The PDK used here is ASAP7 with modified .lib files: the timing, capacitance and power values were changed, while the .lef, .gds and wire RC files are unchanged. All results below are for the modified .lib, and differ from what the original PDK gives.

`config.mk`:
```
export PLATFORM = asap7
export DESIGN_NAME = game_ctrl_flat
export DESIGN_NICKNAME = d
export VERILOG_FILES = /design/src/rtl/game_ctrl_if.sv /design/src/rtl/game_ctrl.sv /design/src/flat_wrapper.sv
export SDC_FILE = /design/constraint.sdc
export NUM_CORES = 1
export LEC_CHECK = 0
export BUFFER_PORTS_ARGS = -buffer_cell BUFx2_ASAP7_75t_R
export CAP_MARGIN = 20
export CORE_MARGIN = 1
export CORE_UTILIZATION = 59
export CORNER = TC
export CTS_CLUSTER_DIAMETER = 50
export DETAILED_ROUTE_END_ITERATION = 12
export PLACE_DENSITY_LB_ADDON = 0.1
export SLEW_MARGIN = 15
export SYNTH_ARGS = -nofsm -noshare
export SYNTH_HDL_FRONTEND = slang
export SYNTH_SLANG_ARGS = --single-unit
export TC_NLDM_LIB_FILES = /design/modified/asap7sc7p5t_AO_RVT_TT_nldm_211120.lib /design/modified/asap7sc7p5t_INVBUF_RVT_TT_nldm_220122.lib /design/modified/asap7sc7p5t_OA_RVT_TT_nldm_211120.lib /design/modified/asap7sc7p5t_SIMPLE_RVT_TT_nldm_211120.lib /design/modified/asap7sc7p5t_SEQ_RVT_TT_nldm_220123.lib
```
`constraint.sdc`:
```
# times in ps, capacitances in fF
create_clock -name clk -period 380 [get_ports clk]
set_input_delay 38 -clock clk [delete_from_list [all_inputs] [get_ports clk]]
set_output_delay 38 -clock clk [all_outputs]
set_load 1 [all_outputs]
```
`src/rtl/game_ctrl_if.sv`:
```
// Signal bundle between the game sequencer and the rest of the VGA runner top.
// The slave side is the sequencer; the master side drives the game inputs.
interface game_ctrl_if;
  logic       Vsynq;
  logic       button;
  logic       collision;
  logic       enemy_pass;
  logic       run;
  logic [3:0] enemy_speed;
  logic [3:0] score_tens;
  logic [3:0] score_ones;
  logic [2:0] lives;
  logic       game_over;
  logic       led;
  logic       frame_tick;

  modport master (
    output Vsynq, button, collision, enemy_pass,
    input  run, enemy_speed, score_tens, score_ones, lives, game_over, led, frame_tick
  );

  modport slave (
    input  Vsynq, button, collision, enemy_pass,
    output run, enemy_speed, score_tens, score_ones, lives, game_over, led, frame_tick
  );
endinterface

```
`src/rtl/game_ctrl.sv`:
```
// Game sequencer: owns game state, lives, BCD score and enemy speed.
// Every game decision is paced by a frame tick derived from the Vsynq falling edge.
module game_ctrl #(
  parameter int LIVES      = 3,
  parameter int HIT_FRAMES = 60,
  parameter int SPEED_STEP = 5,
  parameter int BASE_SPEED = 1,
  parameter int MAX_SPEED  = 8
) (
  input logic        clk,
  input logic        reset,
  game_ctrl_if.slave bus
);

  typedef enum logic [1:0] {IDLE, PLAYING, HIT, GAME_OVER} state_t;

  localparam logic [2:0] LIVES_INIT = 3'(LIVES);
  localparam logic [7:0] HIT_LEN    = 8'(HIT_FRAMES);
  localparam logic [6:0] STEP_LEN   = 7'(SPEED_STEP);
  localparam logic [3:0] SPEED_INIT = 4'(BASE_SPEED);
  localparam logic [3:0] SPEED_MAX  = 4'(MAX_SPEED);

  state_t     state_q, state_d;
  logic       vs_q, vs_prev_q;
  logic       frame_tick_q, frame_tick_d;
  logic       btn_s1_q, btn_s2_q;
  logic       btn_frame_q, btn_frame_d;
  logic [3:0] tens_q, tens_d;
  logic [3:0] ones_q, ones_d;
  logic [3:0] speed_q, speed_d;
  logic [2:0] lives_q, lives_d;
  logic       led_q, led_d;
  logic [7:0] frame_cnt_q, frame_cnt_d;
  logic [6:0] pts_q, pts_d;
  logic       press;
  logic [7:0] frame_cnt_inc;
  logic [6:0] pts_inc;

  always_comb begin
    frame_tick_d  = vs_prev_q & ~vs_q;
    press         = frame_tick_q & btn_s2_q & ~btn_frame_q;
    btn_frame_d   = frame_tick_q ? btn_s2_q : btn_frame_q;
    frame_cnt_inc = frame_cnt_q + 8'd1;
    pts_inc       = pts_q + 7'd1;

    state_d     = state_q;
    tens_d      = tens_q;
    ones_d      = ones_q;
    speed_d     = speed_q;
    lives_d     = lives_q;
    led_d       = led_q;
    frame_cnt_d = frame_cnt_q;
    pts_d       = pts_q;

    case (state_q)
      IDLE: begin
        if (press) state_d = PLAYING;
      end
      PLAYING: begin
        // Collision has priority over a simultaneous pass: no point is scored.
        if (bus.collision) begin
          state_d     = HIT;
          frame_cnt_d = 8'd0;
          led_d       = 1'b1;
          if (lives_q != 3'd0) lives_d = lives_q - 3'd1;
        end else if (bus.enemy_pass && !(tens_q == 4'd9 && ones_q == 4'd9)) begin
          if (ones_q == 4'd9) begin
            ones_d = 4'd0;
            tens_d = tens_q + 4'd1;
          end else begin
            ones_d = ones_q + 4'd1;
          end
          if (pts_inc == STEP_LEN) begin
            pts_d = 7'd0;
            if (speed_q < SPEED_MAX) speed_d = speed_q + 4'd1;
          end else begin
            pts_d = pts_inc;
          end
        end
      end
      HIT: begin
        if (frame_tick_q) begin
          frame_cnt_d = frame_cnt_inc;
          if (frame_cnt_inc[2:0] == 3'd0) led_d = ~led_q;
          if (frame_cnt_inc == HIT_LEN) begin
            led_d   = 1'b0;
            state_d = (lives_q == 3'd0) ? GAME_OVER : PLAYING;
          end
        end
      end
      GAME_OVER: begin
        // Score and speed stay visible until the player restarts.
        if (press) begin
          state_d = IDLE;
          tens_d  = 4'd0;
          ones_d  = 4'd0;
          lives_d = LIVES_INIT;
          speed_d = SPEED_INIT;
          pts_d   = 7'd0;
        end
      end
      default: state_d = IDLE;
    endcase
  end

  always_ff @(posedge clk) begin
    if (reset) begin
      state_q      <= IDLE;
      vs_q         <= 1'b0;
      vs_prev_q    <= 1'b0;
      frame_tick_q <= 1'b0;
      btn_s1_q     <= 1'b0;
      btn_s2_q     <= 1'b0;
      btn_frame_q  <= 1'b0;
      tens_q       <= 4'd0;
      ones_q       <= 4'd0;
      speed_q      <= SPEED_INIT;
      lives_q      <= LIVES_INIT;
      led_q        <= 1'b0;
      frame_cnt_q  <= 8'd0;
      pts_q        <= 7'd0;
    end else begin
      state_q      <= state_d;
      vs_q         <= bus.Vsynq;
      vs_prev_q    <= vs_q;
      frame_tick_q <= frame_tick_d;
      btn_s1_q     <= bus.button;
      btn_s2_q     <= btn_s1_q;
      btn_frame_q  <= btn_frame_d;
      tens_q       <= tens_d;
      ones_q       <= ones_d;
      speed_q      <= speed_d;
      lives_q      <= lives_d;
      led_q        <= led_d;
      frame_cnt_q  <= frame_cnt_d;
      pts_q        <= pts_d;
    end
  end

  assign bus.run         = (state_q == PLAYING);
  assign bus.game_over   = (state_q == GAME_OVER);
  assign bus.enemy_speed = speed_q;
  assign bus.score_tens  = tens_q;
  assign bus.score_ones  = ones_q;
  assign bus.lives       = lives_q;
  assign bus.led         = led_q;
  assign bus.frame_tick  = frame_tick_q;

endmodule

```
`src/flat_wrapper.sv`:
```
// flat-port wrapper written by rule: the top's interface ports become plain ports
module game_ctrl_flat 
#(
  parameter int LIVES      = 3,
  parameter int HIT_FRAMES = 60,
  parameter int SPEED_STEP = 5,
  parameter int BASE_SPEED = 1,
  parameter int MAX_SPEED  = 8
)
  (clk, reset, bus_Vsynq, bus_button, bus_collision, bus_enemy_pass, bus_run, bus_enemy_speed, bus_score_tens, bus_score_ones, bus_lives, bus_game_over, bus_led, bus_frame_tick);
  game_ctrl_if bus_i ();
  input logic clk;
  input logic reset;
  input wire logic [$bits(bus_i.Vsynq)-1:0] bus_Vsynq;
  input wire logic [$bits(bus_i.button)-1:0] bus_button;
  input wire logic [$bits(bus_i.collision)-1:0] bus_collision;
  input wire logic [$bits(bus_i.enemy_pass)-1:0] bus_enemy_pass;
  output wire logic [$bits(bus_i.run)-1:0] bus_run;
  output wire logic [$bits(bus_i.enemy_speed)-1:0] bus_enemy_speed;
  output wire logic [$bits(bus_i.score_tens)-1:0] bus_score_tens;
  output wire logic [$bits(bus_i.score_ones)-1:0] bus_score_ones;
  output wire logic [$bits(bus_i.lives)-1:0] bus_lives;
  output wire logic [$bits(bus_i.game_over)-1:0] bus_game_over;
  output wire logic [$bits(bus_i.led)-1:0] bus_led;
  output wire logic [$bits(bus_i.frame_tick)-1:0] bus_frame_tick;
  assign bus_i.Vsynq = bus_Vsynq;
  assign bus_i.button = bus_button;
  assign bus_i.collision = bus_collision;
  assign bus_i.enemy_pass = bus_enemy_pass;
  assign bus_run = bus_i.run;
  assign bus_enemy_speed = bus_i.enemy_speed;
  assign bus_score_tens = bus_i.score_tens;
  assign bus_score_ones = bus_i.score_ones;
  assign bus_lives = bus_i.lives;
  assign bus_game_over = bus_i.game_over;
  assign bus_led = bus_i.led;
  assign bus_frame_tick = bus_i.frame_tick;
  game_ctrl #(.LIVES(LIVES), .HIT_FRAMES(HIT_FRAMES), .SPEED_STEP(SPEED_STEP), .BASE_SPEED(BASE_SPEED), .MAX_SPEED(MAX_SPEED)) u_core (.clk(clk), .reset(reset), .bus(bus_i));
endmodule
```
`asap7_excerpts/config.mk`:
```
# Excerpt of asap7/config.mk
# The design's config.mk overrides what is set with ?=.
export DONT_USE_CELLS          = *x1p*_ASAP7* *xp*_ASAP7*
export DONT_USE_CELLS          += SDF* ICG*
export PLACE_DENSITY ?= 0.60
export MIN_ROUTING_LAYER       ?= M2
export MIN_CLK_ROUTING_LAYER   ?= M4
export MAX_ROUTING_LAYER       ?= M7
```
`asap7_excerpts/tech.lef`:
```
# Excerpt of asap7/lef/asap7_tech_1x_201209.lef
LAYER M2
  TYPE ROUTING ;
  DIRECTION HORIZONTAL ;
  WIDTH 0.018 ;
  PITCH 0.045 0.036 ;
END M2
LAYER M3
  TYPE ROUTING ;
  DIRECTION VERTICAL ;
  PITCH 0.036 ;
  WIDTH 0.018 ;
END M3
LAYER M4
  TYPE ROUTING ;
  DIRECTION HORIZONTAL ;
  PITCH 0.048 ;
  WIDTH 0.024 ;
END M4
LAYER M5
  TYPE ROUTING ;
  DIRECTION VERTICAL ;
  PITCH 0.048 ;
  WIDTH 0.024 ;
END M5
LAYER M6
  TYPE ROUTING ;
  DIRECTION HORIZONTAL ;
  PITCH 0.064 ;
  WIDTH 0.032 ;
END M6
LAYER M7
  TYPE ROUTING ;
  DIRECTION VERTICAL ;
  PITCH 0.064 ;
  WIDTH 0.032 ;
  TYPE ROUTING ;
  DIRECTION VERTICAL ;
END M7
# Excerpt of asap7/lef/asap7sc7p5t_28_R_1x_220121a.lef
SITE asap7sc7p5t
  CLASS CORE ;
  SIZE 0.054 BY 0.270 ;
END asap7sc7p5t
```
`asap7_excerpts/setRC.tcl`:
```
# Excerpt of asap7/setRC.tcl
# Resistance in kohm and capacitance in fF, per um of wire. Final timing uses extracted values instead.
set_layer_rc -layer M2 -resistance 4.62311E-02 -capacitance 1.84542E-01
set_layer_rc -layer M3 -resistance 3.63251E-02 -capacitance 1.53955E-01
set_layer_rc -layer M4 -resistance 2.03083E-02 -capacitance 1.89434E-01
set_layer_rc -layer M5 -resistance 1.93005E-02 -capacitance 1.71593E-01
set_layer_rc -layer M6 -resistance 1.18619E-02 -capacitance 1.76146E-01
set_layer_rc -layer M7 -resistance 1.25311E-02 -capacitance 1.47030E-01
set_wire_rc -signal -resistance 3.23151E-02 -capacitance 1.73323E-01
set_wire_rc -clock -resistance 5.13971E-02 -capacitance 1.44549E-01
```
`asap7_excerpts/modified/cells.lib`:
```
/* Modified .lib (not the original ASAP7 values) */
/* Excerpt of the modified library that the flow read. Cells: for some kinds of gate, the type with
   the most instances after synthesis of the first run. Some cells of the worst setup path after
   layout of the first run are included. Delay tables are given for some arcs of that path, cut to
   the rows and columns near its slews and loads. The other tables are samples, cut to their first
   index points. All files have the units and conditions of the first. Other cells, attributes and
   tables are omitted. */
/* /design/modified/asap7sc7p5t_AO_RVT_TT_nldm_211120.lib (modified) */
library (asap7sc7p5t_AO_RVT_TT_nldm_211120) {
  delay_model : table_lookup;
  capacitive_load_unit (1,ff);
  leakage_power_unit : "1pW";
  time_unit : "1ps";
  voltage_unit : "1V";
  nom_voltage : 0.7;
  lu_table_template (delay_template_7x7_x1) {
    variable_1 : input_net_transition;
    variable_2 : total_output_net_capacitance;
  }
  power_lut_template (power_template_7x7_x1) {
    variable_1 : input_transition_time;
    variable_2 : total_output_net_capacitance;
  }
  cell (AO21x1_ASAP7_75t_R) {
    area : 0.08748;
    leakage_power () {
      value : 217.186;
    }
    pin (Y) {
      direction : output;
      function : "(A1 * A2) + (B)";
      timing () {
        related_pin : "A2";
        timing_sense : positive_unate;
        timing_type : combinational;
        cell_rise (delay_template_7x7_x1) {
          index_1 ("40, 80, 160");
          index_2 ("0.72, 1.44");
          values ( \
            "30.2809, 34.324", \
            "36.9452, 41.0468", \
            "45.674, 49.9148" \
          );
        }
      }
      internal_power () {
        related_pin : "B";
        when : "(!A1 * !A2)";
        rise_power (power_template_7x7_x1) {
          index_1 ("5, 10");
          index_2 ("0.72, 1.44");
          values ( \
            "0.093997, 0.0977672", \
            "0.0901282, 0.0936854" \
          );
        }
      }
    }
    pin (A1) {
      direction : input;
      capacitance : 0.611627;
      rise_capacitance : 0.611627;
      fall_capacitance : 0.602227;
    }
    pin (A2) {
      direction : input;
      capacitance : 0.627022;
      rise_capacitance : 0.627022;
      fall_capacitance : 0.626571;
    }
    pin (B) {
      direction : input;
      capacitance : 0.627811;
      rise_capacitance : 0.620961;
      fall_capacitance : 0.627811;
    }
  }
}
/* /design/modified/asap7sc7p5t_INVBUF_RVT_TT_nldm_220122.lib (modified) */
library (asap7sc7p5t_INVBUF_RVT_TT_nldm_211120) {
  lu_table_template (delay_template_7x7_x1) {
    variable_1 : input_net_transition;
    variable_2 : total_output_net_capacitance;
  }
  cell (BUFx2_ASAP7_75t_R) {
    area : 0.0729;
    leakage_power () {
      value : 240.11;
    }
    pin (Y) {
      direction : output;
      function : "A";
      timing () {
        related_pin : "A";
        timing_sense : positive_unate;
        timing_type : combinational;
        cell_rise (delay_template_7x7_x1) {
          index_1 ("5, 10");
          index_2 ("1.44, 2.88, 5.76");
          values ( \
            "14.3968, 17.2155, 22.2949", \
            "15.9081, 18.6676, 23.84" \
          );
        }
      }
    }
    pin (A) {
      direction : input;
      capacitance : 0.614421;
      rise_capacitance : 0.614421;
      fall_capacitance : 0.614364;
    }
  }
  cell (INVx1_ASAP7_75t_R) {
    area : 0.04374;
    leakage_power () {
      value : 67.5296;
    }
    pin (Y) {
      direction : output;
      function : "!A";
      timing () {
        related_pin : "A";
        timing_sense : negative_unate;
        timing_type : combinational;
        cell_rise (delay_template_7x7_x1) {
          index_1 ("5, 10");
          index_2 ("0.72, 1.44");
          values ( \
            "9.39372, 13.3841", \
            "11.8311, 15.7976" \
          );
        }
      }
    }
    pin (A) {
      direction : input;
      capacitance : 0.923693;
      rise_capacitance : 0.923693;
      fall_capacitance : 0.923274;
    }
  }
}
/* /design/modified/asap7sc7p5t_OA_RVT_TT_nldm_211120.lib (modified) */
library (asap7sc7p5t_OA_RVT_TT_nldm_211120) {
  lu_table_template (delay_template_7x7_x1) {
    variable_1 : input_net_transition;
    variable_2 : total_output_net_capacitance;
  }
  cell (OA21x2_ASAP7_75t_R) {
    area : 0.10206;
    leakage_power () {
      value : 325.414;
    }
    pin (Y) {
      direction : output;
      function : "(A1 * B) + (A2 * B)";
      timing () {
        related_pin : "A1";
        timing_sense : positive_unate;
        timing_type : combinational;
        cell_rise (delay_template_7x7_x1) {
          index_1 ("5, 10");
          index_2 ("1.44, 2.88, 5.76");
          values ( \
            "21.8763, 25.7012, 32.3399", \
            "23.4537, 27.276, 33.9065" \
          );
        }
      }
    }
    pin (A1) {
      direction : input;
      capacitance : 0.704449;
      rise_capacitance : 0.694874;
      fall_capacitance : 0.704449;
    }
    pin (A2) {
      direction : input;
      capacitance : 0.742812;
      rise_capacitance : 0.741583;
      fall_capacitance : 0.742812;
    }
    pin (B) {
      direction : input;
      capacitance : 0.727271;
      rise_capacitance : 0.727271;
      fall_capacitance : 0.717691;
    }
  }
}
/* /design/modified/asap7sc7p5t_SIMPLE_RVT_TT_nldm_211120.lib (modified) */
library (asap7sc7p5t_SIMPLE_RVT_TT_nldm_211120) {
  lu_table_template (delay_template_7x7_x1) {
    variable_1 : input_net_transition;
    variable_2 : total_output_net_capacitance;
  }
  power_lut_template (power_template_7x7_x1) {
    variable_1 : input_transition_time;
    variable_2 : total_output_net_capacitance;
  }
  cell (AND2x2_ASAP7_75t_R) {
    area : 0.08748;
    leakage_power () {
      value : 289.087;
    }
    pin (Y) {
      direction : output;
      function : "(A * B)";
    }
    pin (A) {
      direction : input;
      capacitance : 0.628324;
      rise_capacitance : 0.628324;
      fall_capacitance : 0.611134;
    }
    pin (B) {
      direction : input;
      capacitance : 0.684219;
      rise_capacitance : 0.683832;
      fall_capacitance : 0.684219;
    }
  }
  cell (AND3x1_ASAP7_75t_R) {
    area : 0.08748;
    pin (Y) {
      direction : output;
      function : "(A * B * C)";
      timing () {
        related_pin : "C";
        timing_sense : positive_unate;
        timing_type : combinational;
        cell_rise (delay_template_7x7_x1) {
          index_1 ("10, 20");
          index_2 ("0.72, 1.44, 2.88");
          values ( \
            "25.4986, 29.428, 36.2122", \
            "27.3376, 31.2567, 38.0245" \
          );
        }
      }
    }
    pin (A) {
      direction : input;
      capacitance : 0.766682;
      rise_capacitance : 0.765833;
      fall_capacitance : 0.766682;
    }
    pin (B) {
      direction : input;
      capacitance : 0.71892;
      rise_capacitance : 0.71892;
      fall_capacitance : 0.703431;
    }
    pin (C) {
      direction : input;
      capacitance : 0.717977;
      rise_capacitance : 0.717977;
      fall_capacitance : 0.70106;
    }
  }
  cell (NAND2x1_ASAP7_75t_R) {
    area : 0.08748;
    leakage_power () {
      value : 176.085;
    }
    pin (Y) {
      direction : output;
      function : "(!A) + (!B)";
    }
    pin (A) {
      direction : input;
      capacitance : 1.25753;
      rise_capacitance : 1.25753;
      fall_capacitance : 1.21154;
    }
    pin (B) {
      direction : input;
      capacitance : 1.25772;
      rise_capacitance : 1.25583;
      fall_capacitance : 1.25772;
    }
  }
  cell (NAND2x2_ASAP7_75t_R) {
    area : 0.1458;
    pin (Y) {
      direction : output;
      function : "(!A) + (!B)";
      timing () {
        related_pin : "A";
        timing_sense : negative_unate;
        timing_type : combinational;
        cell_rise (delay_template_7x7_x1) {
          index_1 ("40, 80");
          index_2 ("1.44, 2.88, 5.76");
          values ( \
            "28.607, 34.1326, 43.3162", \
            "39.0191, 46.8198, 59.1925" \
          );
        }
      }
    }
    pin (A) {
      direction : input;
      capacitance : 2.441;
      rise_capacitance : 2.441;
      fall_capacitance : 2.34638;
    }
    pin (B) {
      direction : input;
      capacitance : 2.59019;
      rise_capacitance : 2.58844;
      fall_capacitance : 2.59019;
    }
  }
  cell (NOR2x1_ASAP7_75t_R) {
    area : 0.08748;
    leakage_power () {
      value : 102.578;
    }
    pin (Y) {
      direction : output;
      function : "(!A * !B)";
      timing () {
        related_pin : "A";
        timing_sense : negative_unate;
        timing_type : combinational;
        cell_rise (delay_template_7x7_x1) {
          index_1 ("5, 10");
          index_2 ("0.72, 1.44, 2.88");
          values ( \
            "10.1608, 13.2324, 19.2834", \
            "11.8069, 14.9027, 20.9853" \
          );
        }
      }
    }
    pin (A) {
      direction : input;
      capacitance : 1.20163;
      rise_capacitance : 1.15649;
      fall_capacitance : 1.20163;
    }
    pin (B) {
      direction : input;
      capacitance : 1.22062;
      rise_capacitance : 1.22062;
      fall_capacitance : 1.21765;
    }
  }
  cell (OR2x6_ASAP7_75t_R) {
    area : 0.17496;
    pin (Y) {
      direction : output;
      function : "(A) + (B)";
      timing () {
        related_pin : "A";
        timing_sense : positive_unate;
        timing_type : combinational;
        cell_fall (delay_template_7x7_x1) {
          index_1 ("20, 40, 80");
          index_2 ("5.76, 11.52, 23.04");
          values ( \
            "29.5882, 33.7405, 40.6463", \
            "35.5016, 39.6526, 46.5754", \
            "44.4809, 48.7916, 55.7975" \
          );
        }
      }
    }
    pin (A) {
      direction : input;
      capacitance : 1.23028;
      rise_capacitance : 1.23028;
      fall_capacitance : 1.22953;
    }
    pin (B) {
      direction : input;
      capacitance : 1.21353;
      rise_capacitance : 1.18676;
      fall_capacitance : 1.21353;
    }
  }
  cell (OR3x1_ASAP7_75t_R) {
    area : 0.08748;
    leakage_power () {
      value : 118.544;
    }
    pin (Y) {
      direction : output;
      function : "(A) + (B) + (C)";
      internal_power () {
        related_pin : "C";
        rise_power (power_template_7x7_x1) {
          index_1 ("5, 10, 20");
          index_2 ("0.72, 1.44");
          values ( \
            "0.0908025, 0.0946016", \
            "0.0874546, 0.0911831", \
            "0.0839699, 0.0868853" \
          );
        }
      }
    }
    pin (A) {
      direction : input;
      capacitance : 0.715726;
      rise_capacitance : 0.715726;
      fall_capacitance : 0.713189;
    }
    pin (B) {
      direction : input;
      capacitance : 0.669205;
      rise_capacitance : 0.655509;
      fall_capacitance : 0.669205;
    }
    pin (C) {
      direction : input;
      capacitance : 0.669551;
      rise_capacitance : 0.654577;
      fall_capacitance : 0.669551;
    }
  }
  cell (XNOR2x2_ASAP7_75t_R) {
    area : 0.16038;
    leakage_power () {
      value : 328.786;
    }
    pin (Y) {
      direction : output;
      function : "(A * B) + (!A * !B)";
      timing () {
        related_pin : "A";
        timing_sense : positive_unate;
        timing_type : combinational;
        when : "B";
        cell_rise (delay_template_7x7_x1) {
          index_1 ("5, 10");
          index_2 ("1.44, 2.88, 5.76");
          values ( \
            "18.5456, 21.6754, 27.0504", \
            "19.5234, 22.6529, 28.0289" \
          );
        }
      }
    }
    pin (A) {
      direction : input;
      capacitance : 0.962928;
      rise_capacitance : 0.958709;
      fall_capacitance : 0.962928;
    }
    pin (B) {
      direction : input;
      capacitance : 0.930945;
      rise_capacitance : 0.930945;
      fall_capacitance : 0.827412;
    }
  }
}
/* /design/modified/asap7sc7p5t_SEQ_RVT_TT_nldm_220123.lib (modified) */
library (asap7sc7p5t_SEQ_RVT_TT_nldm_220123) {
  lu_table_template (delay_template_7x7) {
    variable_1 : input_net_transition;
    variable_2 : total_output_net_capacitance;
  }
  power_lut_template (passive_power_template_7x1) {
    variable_1 : input_transition_time;
  }
  cell (DFFHQNx1_ASAP7_75t_R) {
    area : 0.2916;
    leakage_power () {
      value : 264.198;
    }
    pin (QN) {
      direction : output;
      function : "IQN";
      timing () {
        related_pin : "CLK";
        timing_sense : non_unate;
        timing_type : rising_edge;
        cell_fall (delay_template_7x7) {
          index_1 ("20, 40");
          index_2 ("5.76, 11.52, 23.04");
          values ( \
            "80.2033, 101.869, 141.94", \
            "86.1147, 107.796, 147.857" \
          );
        }
      }
    }
    pin (CLK) {
      direction : input;
      capacitance : 0.621904;
      rise_capacitance : 0.621552;
      fall_capacitance : 0.621904;
      internal_power () {
        when : "(!D * !QN)";
        fall_power (passive_power_template_7x1) {
          index_1 ("5, 10");
          values ( \
            "0.659913, 0.655966" \
          );
        }
      }
    }
    pin (D) {
      direction : input;
      capacitance : 0.732057;
      rise_capacitance : 0.732057;
      fall_capacitance : 0.727975;
    }
    ff (IQN,IQNN) {
      clocked_on : "CLK";
      next_state : "!D";
    }
  }
}
```
(results with the modified .lib)
* Cells and area after synthesis of the first run, for the excerpt's cell types
** Instances and area
- DFFHQNx1 :: count 39, area 11.372 um^2
- INVx1 :: count 34, area 1.487 um^2
- OR3x1 :: count 21, area 1.837 um^2
- AO21x1 :: count 20, area 1.750 um^2
- AND2x2 :: count 16, area 1.400 um^2
- OA21x2 :: count 15, area 1.531 um^2
- AND3x1 :: count 15, area 1.312 um^2
- NAND2x1 :: count 13, area 1.137 um^2
- NOR2x1 :: count 11, area 0.962 um^2
- BUFx2 :: count 7, area 0.510 um^2
- XNOR2x2 :: count 2, area 0.321 um^2
- OR2x6 :: count 1, area 0.175 um^2
- NAND2x2 :: count 1, area 0.146 um^2
- other types (18) :: count 54, area 6.357 um^2
- total :: count 249, area 30.297 um^2

* Slew, load and delay along the final worst setup path of the first run
Loads are pin plus wire capacitance. Wire resistance can move a delay away from a plain table lookup.
** Start of the path
- Path type :: reg2reg
- Clock arrival at the launching flip-flop :: 47.2 ps
** Arcs
- DFFHQNx1 :: arc CLK -> QN, transitions rise -> fall, wire delay to the input 0.0 ps, slew at the input 35.8 ps, fanout 7, load capacitance 8.31 fF, arc delay 93.9 ps
- OR2x6 :: arc A -> Y, transitions fall -> fall, wire delay to the input 1.0 ps, slew at the input 76.6 ps, fanout 5, load capacitance 6.29 fF, arc delay 43.9 ps
- OR4x1 :: arc D -> Y, transitions fall -> fall, wire delay to the input 0.6 ps, slew at the input 16.1 ps, fanout 9, load capacitance 10.39 fF, arc delay 68.4 ps
- NAND2x2 :: arc A -> Y, transitions fall -> rise, wire delay to the input 2.0 ps, slew at the input 76.4 ps, fanout 5, load capacitance 4.58 fF, arc delay 52.7 ps
- AO21x1 :: arc A2 -> Y, transitions rise -> rise, wire delay to the input 0.2 ps, slew at the input 57.1 ps, fanout 1, load capacitance 1.05 fF, arc delay 34.9 ps
- AND3x1 :: arc C -> Y, transitions rise -> rise, wire delay to the input 0.1 ps, slew at the input 17.7 ps, fanout 1, load capacitance 0.92 fF, arc delay 28.0 ps
** At the end point
- Data arrival time :: 373.0 ps
- Required time :: 414.5 ps
- Path slack :: 41.5 ps

(results with the modified .lib)
==> impl_metrics.py, run 1 <==
metrics = {
    "worst_setup_path": {
        "r2r-end": "u_core.bus.score_ones[1]",
        "worst_setup_path_start_kind": "flop",
        "critPathRequiredTime_ps": 415,
        "crit_type": "flop to flop",
        "critPathBufInv": 0,
        "crit_slowest_cell": "DFFHQNx1",
        "worst-r2r-cell-count": 5,
        "r2r_setup_slack_ps": 42,
        "timing.critical_path.cells": "OR2x6, OR4x1, NAND2x2, AO21x1, AND3x1",
        "reg2reg_from": "u_core.state_q[0]",
        "slowest_delay_ps": 94,
        "cp-end-kind": "flop",
        "cp_max_fo": 9,
        "crit_family": "simple AND/OR/NAND/NOR gates",
        "critical_path_arrival_ps": 373,
    },
    "sta": {
        "timing.hold.ws_ps": 16.05,
        "setup_viol": 0,
        "tns_ps": 0,
        "period_minus_slack_ps": 338.5,
        "worst_slew_pin_slew_ps": 111.6,
        "finClkSkew_ps": 4.824,
        "fin_crit_sh_pct": 89.07,
        "slew_headroom_pct": 65.14,
        "hold_viol": 0,
        "fmax_ghz": 2.954,
        "timing.final.max_slew_violations": 0,
        "rsz0062_at_grt": "no",
    },
    "finish": {
        "seqCellArea_sq_um": 11.37,
        "syn_to_final_growth_pct": 11.55,
        "final_cell_mix": "DFFHQNx1, INVx1, BUFx2",
        "layout_commonest_cell": "DFFHQNx1",
        "drive_gt1_share_pct": 31.88,
        "multi_input_area_sq_um": 16.50,
        "nets": 282,
        "insertedDiodeCount": 0,
        "filler_cell_count": 273,
    },
    "worst_hold_path": {
        "holdPathStages": 3,
        "hold_class": "primary input to flop",
        "holdPathEnd": "u_core.vs_q",
        "hold_start": "bus_Vsynq",
    },
    "synth": {
        "synth-async-reset-ratio_pct": 0,
        "synth.net_count": 255,
        "ys_seq_area_share_pct": 37.54,
        "synth_area_per_cell_sq_um": 0.1217,
        "synth-seq-cells": 39,
        "ys_top_cells_by_area": "DFFHQNx1, OR3x1, AO21x1, OA21x2, INVx1",
        "synth-adder-area-share_pct": 0,
        "yosys.area.top_type": "DFFHQNx1",
        "synth-simple-area-share_pct": 30.46,
        "synth_area_sq_um": 30.30,
        "synth-main-ff-cell": "DFFHQNx1",
        "yosysWarningCount": 1,
        "synth_comb_area_leader": "simple AND/OR/NAND/NOR gates",
        "syn_inst": 249,
        "synth.distinct_cells": 31,
        "yosys.area.top_type_share_pct": 37.54,
        "synth_xor_area_share_pct": 1.059,
        "synth_compound_area_share_pct": 22.95,
    },
    "clock_network": {
        "cts_setup_buffers": 0,
        "cts_tree": "done",
        "clock_sinks": 39,
        "path_clk_slew_ps": 36,
        "htreeDepth": 2,
        "cts_buffers": 5,
        "clk_path_buf_depth": 2,
        "clk_latency_ps": 48,
        "root_buffer": "BUFx2",
    },
    "drt": {
        "ant_nets": 0,
        "vias": 2131,
        "drtIter0Drc": 40,
        "first_pass_iters": 3,
        "drc_errors": 0,
        "routedWlPerCell_microns": 1.564,
        "wl_microns": 513,
        "via_per_inst": 6.497,
    },
    "place": {
        "place_hpwl_microns": 375.2,
        "port_buffers": 24,
        "place.gp.congestion": 0.5224,
    },
    "power": {
        "power_frac_seq_pct": 62.1,
        "pwr-share-clk_pct": 33.5,
        "peakVddDrop_mv": 1.450,
        "p_leak_nw": 51.17,
        "combPwrFrac_pct": 4.4,
        "internal-power_mw": 0.1724,
        "powerDensity_nw_per_um2": 6697,
        "p_sw_share_pct": 23.79,
        "p_sw_mw": 0.05385,
    },
    "global_route": {
        "grt.overflow.total": 0,
        "grt_max_degree": 22,
        "grt_pass1_wl_microns": 881,
        "grt_usage_pct": 7.982,
        "first_global_vias": 2003,
    },
    "floorplanning": {
        "chipHeight_microns": 9.165,
        "start_util_pct": 60.55,
        "rows": 26,
        "die_width_microns": 9.165,
        "core_area_sq_um": 50.04,
        "pin_count": 25,
        "dieArea_sq_um": 84.00,
    },
    "run_status": {
        "status": "finished clean",
    },
    "job": {
        "maxCapViolCount": 0,
    },
}
area by class of cell:
type | instances | area share [%]
Inverter | 36 | 4.789
Timing Repair Buffer | 30 | 6.644
Multi-Input combinational cell | 164 | 48.84
Tap cell | 52 | 4.487
Clock buffer | 6 | 1.424
Clock inverter | 1 | 0.1726
Sequential cell | 39 | 33.65
worst register-to-register path, stage by stage (launching register included):
cell and delay (ps):
DFFHQNx1 94, OR2x6 45, OR4x1 69, NAND2x2 55
AO21x1 35, AND3x1 28
flip-flops by register name (all words and copies together) (netlist names):
name and cells:
u_core.state_q 2, u_core.bus.score_ones 4, u_core.bus.lives 3, u_core.vs_prev_q 1, u_core.bus.enemy_speed 4, u_core.bus.led 1, u_core.btn_s1_q 1, u_core.btn_frame_q 1
u_core.pts_q 7, u_core.btn_s2_q 1, u_core.vs_q 1, u_core.bus.frame_tick 1, u_core.bus.score_tens 4, u_core.frame_cnt_q 8
cell families after synthesis:
group	count (synthesis)
buffers and inverters	46
flip-flops	39
XOR/XNOR	2
AND/OR/NAND/NOR	97
AO/OA/AOI/OAI	65
through the flow:
stage                     utilization [%]  total power, mW  area [sq um]  setup WS [ps]  std cells
after floorplan                         -           0.1540         30.30          50.24        249
after global placement              66.17           0.1564         33.11          44.13        319
after detailed placement            66.17           0.1565         33.11          45.65        319
after CTS                           67.25           0.2271         33.65          40.77        326
after global routing                67.54           0.2305         33.80          28.79        328
final                               67.54           0.2263         33.80          41.52        328
worst max-delay path by stage:
stage | from | to | slack, ps | cells after the start
finish | u_core.state_q[0] | u_core.bus.score_ones[1] | 42 | 5
detailed placement | u_core.state_q[0] | u_core.bus.score_ones[1] | 46 | 5
CTS | u_core.state_q[0] | u_core.bus.score_ones[1] | 41 | 5
global placement | u_core.state_q[0] | u_core.bus.score_ones[1] | 44 | 5
global route | u_core.state_q[0] | u_core.bus.score_ones[1] | 29 | 5
floorplan | u_core.state_q[0] | u_core.bus.score_tens[3] | 50 | 7
power groups by stage:
stage	Clock (mW)	Combinational, mW	Sequential, mW
finish	0.0758	0.00994	0.141
CTS	0.0769	0.00953	0.141
detailed placement	0	0.00951	0.147
global route	0.0794	0.0104	0.141
floorplan	0	0.00727	0.147
global placement	0	0.00946	0.147
repair_timing:
| item | CTS | global route |
|---|---|---|
| endpoints found under the hold margin | 0 | 2 |
| resized for setup | 0 | 0 |
| hold buffers | 0 | 2 |
routing by layer:
metal	wire length [microns]	share of wire, %	vias to the layer above	GRT usage (%)
M3	233	45	110	14.42
M4	46	9.0	17	2.921
M2	218	42	1101	19.17
M7	0	0	-	0
M6	0	0	0	0
M1	-	-	903	-
M5	14	2.7	0	2.452
cells in the mapped netlist, types with 7 or more instances:
master	instances
BUFx2	7
OA21x2	15
AO21x1	20
AOI21x1	10
OAI21x1	9
INVx1	34
AND3x1	15
OR3x1	21
NOR2x1	11
AND2x2	16
DFFHQNx1	39
NAND2x1	13
Power figures use the tool's default switching activity.
==> run 2, diff against run 1 <==
MAX_ROUTING_LAYER = M5   (was unset)
REMOVE_ABC_BUFFERS = 1   (was unset)
(results with the modified .lib)
==> impl_metrics.py, run 2 (synthesis gave the netlist of run 1 again) <==
metrics = {
    "clock_network": {
        "root_buffer": "BUFx2",
        "path_clk_slew_ps": 37,
        "clk_path_buf_depth": 2,
        "clk_latency_ps": 48,
        "htreeDepth": 2,
        "cts_setup_buffers": 0,
        "clock_sinks": 39,
        "cts_tree": "done",
        "cts_buffers": 5,
    },
    "worst_setup_path": {
        "crit_slowest_cell": "DFFHQNx1",
        "critical_path_arrival_ps": 368,
        "critPathRequiredTime_ps": 412,
        "cp_max_fo": 7,
        "timing.critical_path.cells": "INVx3, AND4x2, OAI21x1, BUFx3, OR3x1, OR5x1, AOI21x1",
        "slowest_delay_ps": 75,
        "crit_type": "flop to flop",
        "worst-r2r-cell-count": 7,
        "worst_setup_path_start_kind": "flop",
        "cp-end-kind": "flop",
    },
    "sta": {
        "setup_viol": 0,
        "worst_slew_pin_slew_ps": 84.36,
        "rsz0062_at_grt": "no",
        "period_minus_slack_ps": 336.2,
        "setup_slack_ps": 43.79,
        "timing.final.max_slew_violations": 0,
        "tns_ps": 0,
        "slew_headroom_pct": 73.64,
        "hold_viol": 0,
        "fmax_ghz": 2.974,
        "fin_crit_sh_pct": 88.48,
        "finClkSkew_ps": 4.891,
        "timing.hold.ws_ps": 13.94,
    },
    "place": {
        "place_hpwl_microns": 374.2,
        "place.gp.congestion": 0.5736,
        "pre_cts_slack_ps": 52.06,
        "dp_cells": 321,
        "port_buffers": 24,
        "dpl_cell_area_sq_um": 33.29,
    },
    "global_route": {
        "grt_max_degree": 21,
        "grt_pass1_wl_microns": 838,
        "grt.overflow.total": 0,
        "first_global_vias": 1922,
        "grt_usage_pct": 9.733,
    },
    "drt": {
        "ant_nets": 0,
        "drc_errors": 0,
        "drtIter0Drc": 27,
        "route.m4.wl_microns": 35,
        "dr_wl_m3_microns": 219,
        "first_pass_iters": 2,
        "via_per_inst": 6.498,
        "vias": 2151,
        "wl_m2_microns": 226,
        "wl_microns": 492,
        "routedWlPerCell_microns": 1.486,
    },
    "finish": {
        "final_area_sq_um": 34.04,
        "layout_commonest_cell": "DFFHQNx1",
        "nets": 284,
        "final_cell_mix": "DFFHQNx1, INVx1, BUFx2",
        "drive_gt1_share_pct": 32.62,
        "insertedDiodeCount": 0,
        "top_regs": "u_core.frame_cnt_q: 8 flops, u_core.pts_q: 7 flops",
        "utilization_pct": 68.04,
        "syn_to_final_growth_pct": 12.37,
        "regMostFlops": "u_core.frame_cnt_q",
        "filler_cell_count": 277,
        "largest_reg_flops": 8,
        "final_cell_count_no_fill": 331,
    },
    "worst_hold_path": {
        "hold_class": "primary input to flop",
        "holdPathStages": 3,
    },
    "floorplanning": {
        "start_util_pct": 60.55,
        "pin_count": 25,
        "dieArea_sq_um": 84.00,
        "chipHeight_microns": 9.165,
        "core_area_sq_um": 50.04,
        "rows": 26,
        "die_width_microns": 9.165,
    },
    "power": {
        "p_leak_nw": 51.83,
        "total_power_mw": 0.2309,
        "powerDensity_nw_per_um2": 6781,
        "peakVddDrop_mv": 2.224,
    },
    "run_status": {
        "status": "finished clean",
    },
    "job": {
        "maxCapViolCount": 0,
    },
}
## run 2: metal layers
metal,share of wire (%),GRT usage (%)
M2,46,18.75
M3,45,13.47
M4,7.1,2.395
M5,2.0,1.902
M6,0,-
M7,0,-
## run 2: area by class of cell
class | count | area, sq um | share of cell area (%)
inverter | 36 | 1.618 | 4.754
multi-input combinational | 164 | 16.50 | 48.48
sequential | 39 | 11.37 | 33.40
tap | 52 | 1.516 | 4.454
clock inverter | 2 | 0.1312 | 0.3854
clock buffer | 6 | 0.4811 | 1.413
timing repair buffer | 32 | 2.420 | 7.109
## run 2: where the power goes
part | switching, mW | internal, mW
clock network | 0.0497 | 0.0303
logic | 0.00577 | 0.00462
registers | 0.000976 | 0.139
## run 2: what timing repair did
item	4_1_cts	5_1_grt
endpoints found under the hold margin	2	0
gates resized for setup	0	0
hold buffers	2	0
## run 2: final timing paths
kind	from	end	slack (ps)
hold / removal	bus_button	u_core.btn_s1_q	14
hold reg to reg	u_core.btn_s1_q	u_core.btn_s2_q	54
setup / recovery	u_core.state_q[0]	u_core.bus.enemy_speed[3]	44
setup reg to reg	u_core.state_q[0]	u_core.bus.enemy_speed[3]	44
## run 2: critical path, delay by kind of cell (launching register included)
| family | cells | cell delay [ps] |
|---|---|---|
| compound gates | 2 | 51 |
| flops | 1 | 75 |
| buf+inv | 2 | 61 |
| simple gates | 3 | 132 |
==> run 3, diff against run 2 <==
CORE_MARGIN = unset   (was 1)
HOLD_SLACK_MARGIN = 15.0   (was unset)
MAX_ROUTING_LAYER = unset   (was M5)
(results with the modified .lib)
==> impl_metrics.py, run 3 (synthesis gave the netlist of run 1 again) <==
metrics = {
    "sta": {
        "period_minus_slack_ps": 351.0,
        "setup_viol": 0,
        "timing.hold.ws_ps": 24.26,
        "timing.final.max_slew_violations": 0,
        "hold_viol": 0,
        "fin_crit_sh_pct": 92.37,
        "finClkSkew_ps": 5.296,
        "worst_slew_pin_slew_ps": 145.8,
        "slew_headroom_pct": 54.43,
        "tns_ps": 0,
        "fmax_ghz": 2.849,
        "rsz0062_at_grt": "no",
    },
    "worst_setup_path": {
        "slowest_delay_ps": 95,
        "crit_family": "simple AND/OR/NAND/NOR gates",
        "worst_setup_path_start_kind": "flop",
        "crit_type": "flop to flop",
        "critical_path_arrival_ps": 384,
        "timing.critical_path.cells": "INVx3, AND4x2, OAI21x1, OR3x1, OR5x1, AOI21x1",
        "critPathRequiredTime_ps": 413,
        "critPathBufInv": 1,
        "cp_max_fo": 7,
        "cp-end-kind": "flop",
        "crit_slowest_cell": "DFFHQNx1",
    },
    "finish": {
        "seqCellArea_sq_um": 11.37,
        "top_regs": "u_core.frame_cnt_q: 8 flops, u_core.pts_q: 7 flops",
        "final_cell_mix": "DFFHQNx1, INVx1, BUFx2",
        "regMostFlops": "u_core.frame_cnt_q",
        "drive_gt1_share_pct": 32.86,
        "largest_reg_flops": 8,
        "layout_commonest_cell": "DFFHQNx1",
        "nets": 285,
        "filler_cell_count": 285,
        "syn_to_final_growth_pct": 12.51,
        "insertedDiodeCount": 0,
        "multi_input_area_sq_um": 16.50,
    },
    "worst_hold_path": {
        "hold_class": "primary input to flop",
    },
    "global_route": {
        "grt_max_degree": 21,
        "first_global_vias": 1990,
        "grt_usage_pct": 7.772,
        "grt_pass1_wl_microns": 850,
        "grt.overflow.total": 0,
    },
    "floorplanning": {
        "start_util_pct": 60.55,
        "die_width_microns": 9.165,
        "core_area_sq_um": 50.04,
        "chipHeight_microns": 9.165,
        "pin_count": 25,
        "rows": 26,
        "dieArea_sq_um": 84.00,
    },
    "clock_network": {
        "ctsResizeCount": 0,
        "root_buffer": "BUFx2",
        "clk_path_buf_depth": 2,
        "htreeDepth": 2,
        "clk_latency_ps": 50,
        "cts_tree": "done",
        "path_clk_slew_ps": 41,
        "cts_buffers": 5,
        "clock_sinks": 39,
    },
    "drt": {
        "drtIter0Drc": 20,
        "route.m4.wl_microns": 44,
        "via_per_inst": 6.581,
        "routedWlPerCell_microns": 1.545,
        "wl_microns": 513,
        "vias": 2185,
        "first_pass_iters": 4,
        "ant_nets": 0,
        "wl_m2_microns": 222,
        "drc_errors": 0,
        "dr_wl_m3_microns": 232,
    },
    "place": {
        "port_buffers": 24,
        "place.gp.congestion": 0.5383,
        "place_hpwl_microns": 376.6,
    },
    "power": {
        "p_leak_nw": 51.64,
        "powerDensity_nw_per_um2": 6783,
        "peakVddDrop_mv": 1.728,
    },
    "run_status": {
        "status": "finished clean",
    },
    "job": {
        "maxCapViolCount": 0,
    },
}
==> run 3: changes by cell type in the layout (fill, tap and decap cells not counted), sizes merged <==
cell / change
INV: +1
==> run 3: power breakdown <==
part           total (mW)  switching (mW)  internal, mW
Combinational      0.0107         0.00581       0.00490
Sequential          0.140         0.00108         0.139
Clock              0.0800          0.0545        0.0255
Total               0.231          0.0614         0.170
==> run 3: path summary, 6_finish.rpt <==
kind	from	to	slack [ps]	cells after the start
worst max-delay path	u_core.state_q[0]	u_core.bus.enemy_speed[3]	29	6
worst min-delay path	bus_button	u_core.btn_s1_q	24	4
worst max register to register	u_core.state_q[0]	u_core.bus.enemy_speed[3]	29	6
worst min register to register	u_core.btn_s1_q	u_core.btn_s2_q	54	1
==> run 3: cell type report <==
type | count | share of cell area (%)
clock inverters | 3 | 0.6843
well taps | 52 | 4.448
inverters | 36 | 4.748
clock buffers | 5 | 1.069
flip-flops and latches | 39 | 33.36
multi-input cells | 164 | 48.42
repair buffers | 33 | 7.271
==> run 3: layer usage <==
layer	global-route usage (%)	vias to the layer above	share of wire, %
M3	13.91	110	45
M4	2.682	19	8.6
M5	2.803	0	2.7
M1	-	910	-
M2	18.62	1146	43
M6	0	0	0
M7	0	-	0
==> run 3: what timing repair did <==
action | in CTS | in global routing
endpoints found under the hold margin | 2 | 0
setup buffers | 0 | 0
hold buffers | 4 | 0
==> run 3: worst register-to-register path, stage delays in order (launching register included) <==
cell      delay [ps]
DFFHQNx1          95
INVx3             40
AND4x2            52
OAI21x1           38
OR3x1             46
OR5x1             48
AOI21x1           17
==> run 3: through the flow <==
step           instance area (sq um)  util [%]  worst slack, ps  total power [mW]  instances
6_report                       34.09     68.12            29.00            0.2312        332
3_3_place_gp                   33.20     66.35            43.81            0.1567        320
3_5_place_dp                   33.20     66.35            36.82            0.1568        320
2_1_floorplan                  29.50         -            35.51            0.1519        239
4_1_cts                        34.09     68.12            31.24            0.2326        332
5_1_grt                        34.09     68.12            20.03            0.2360        332
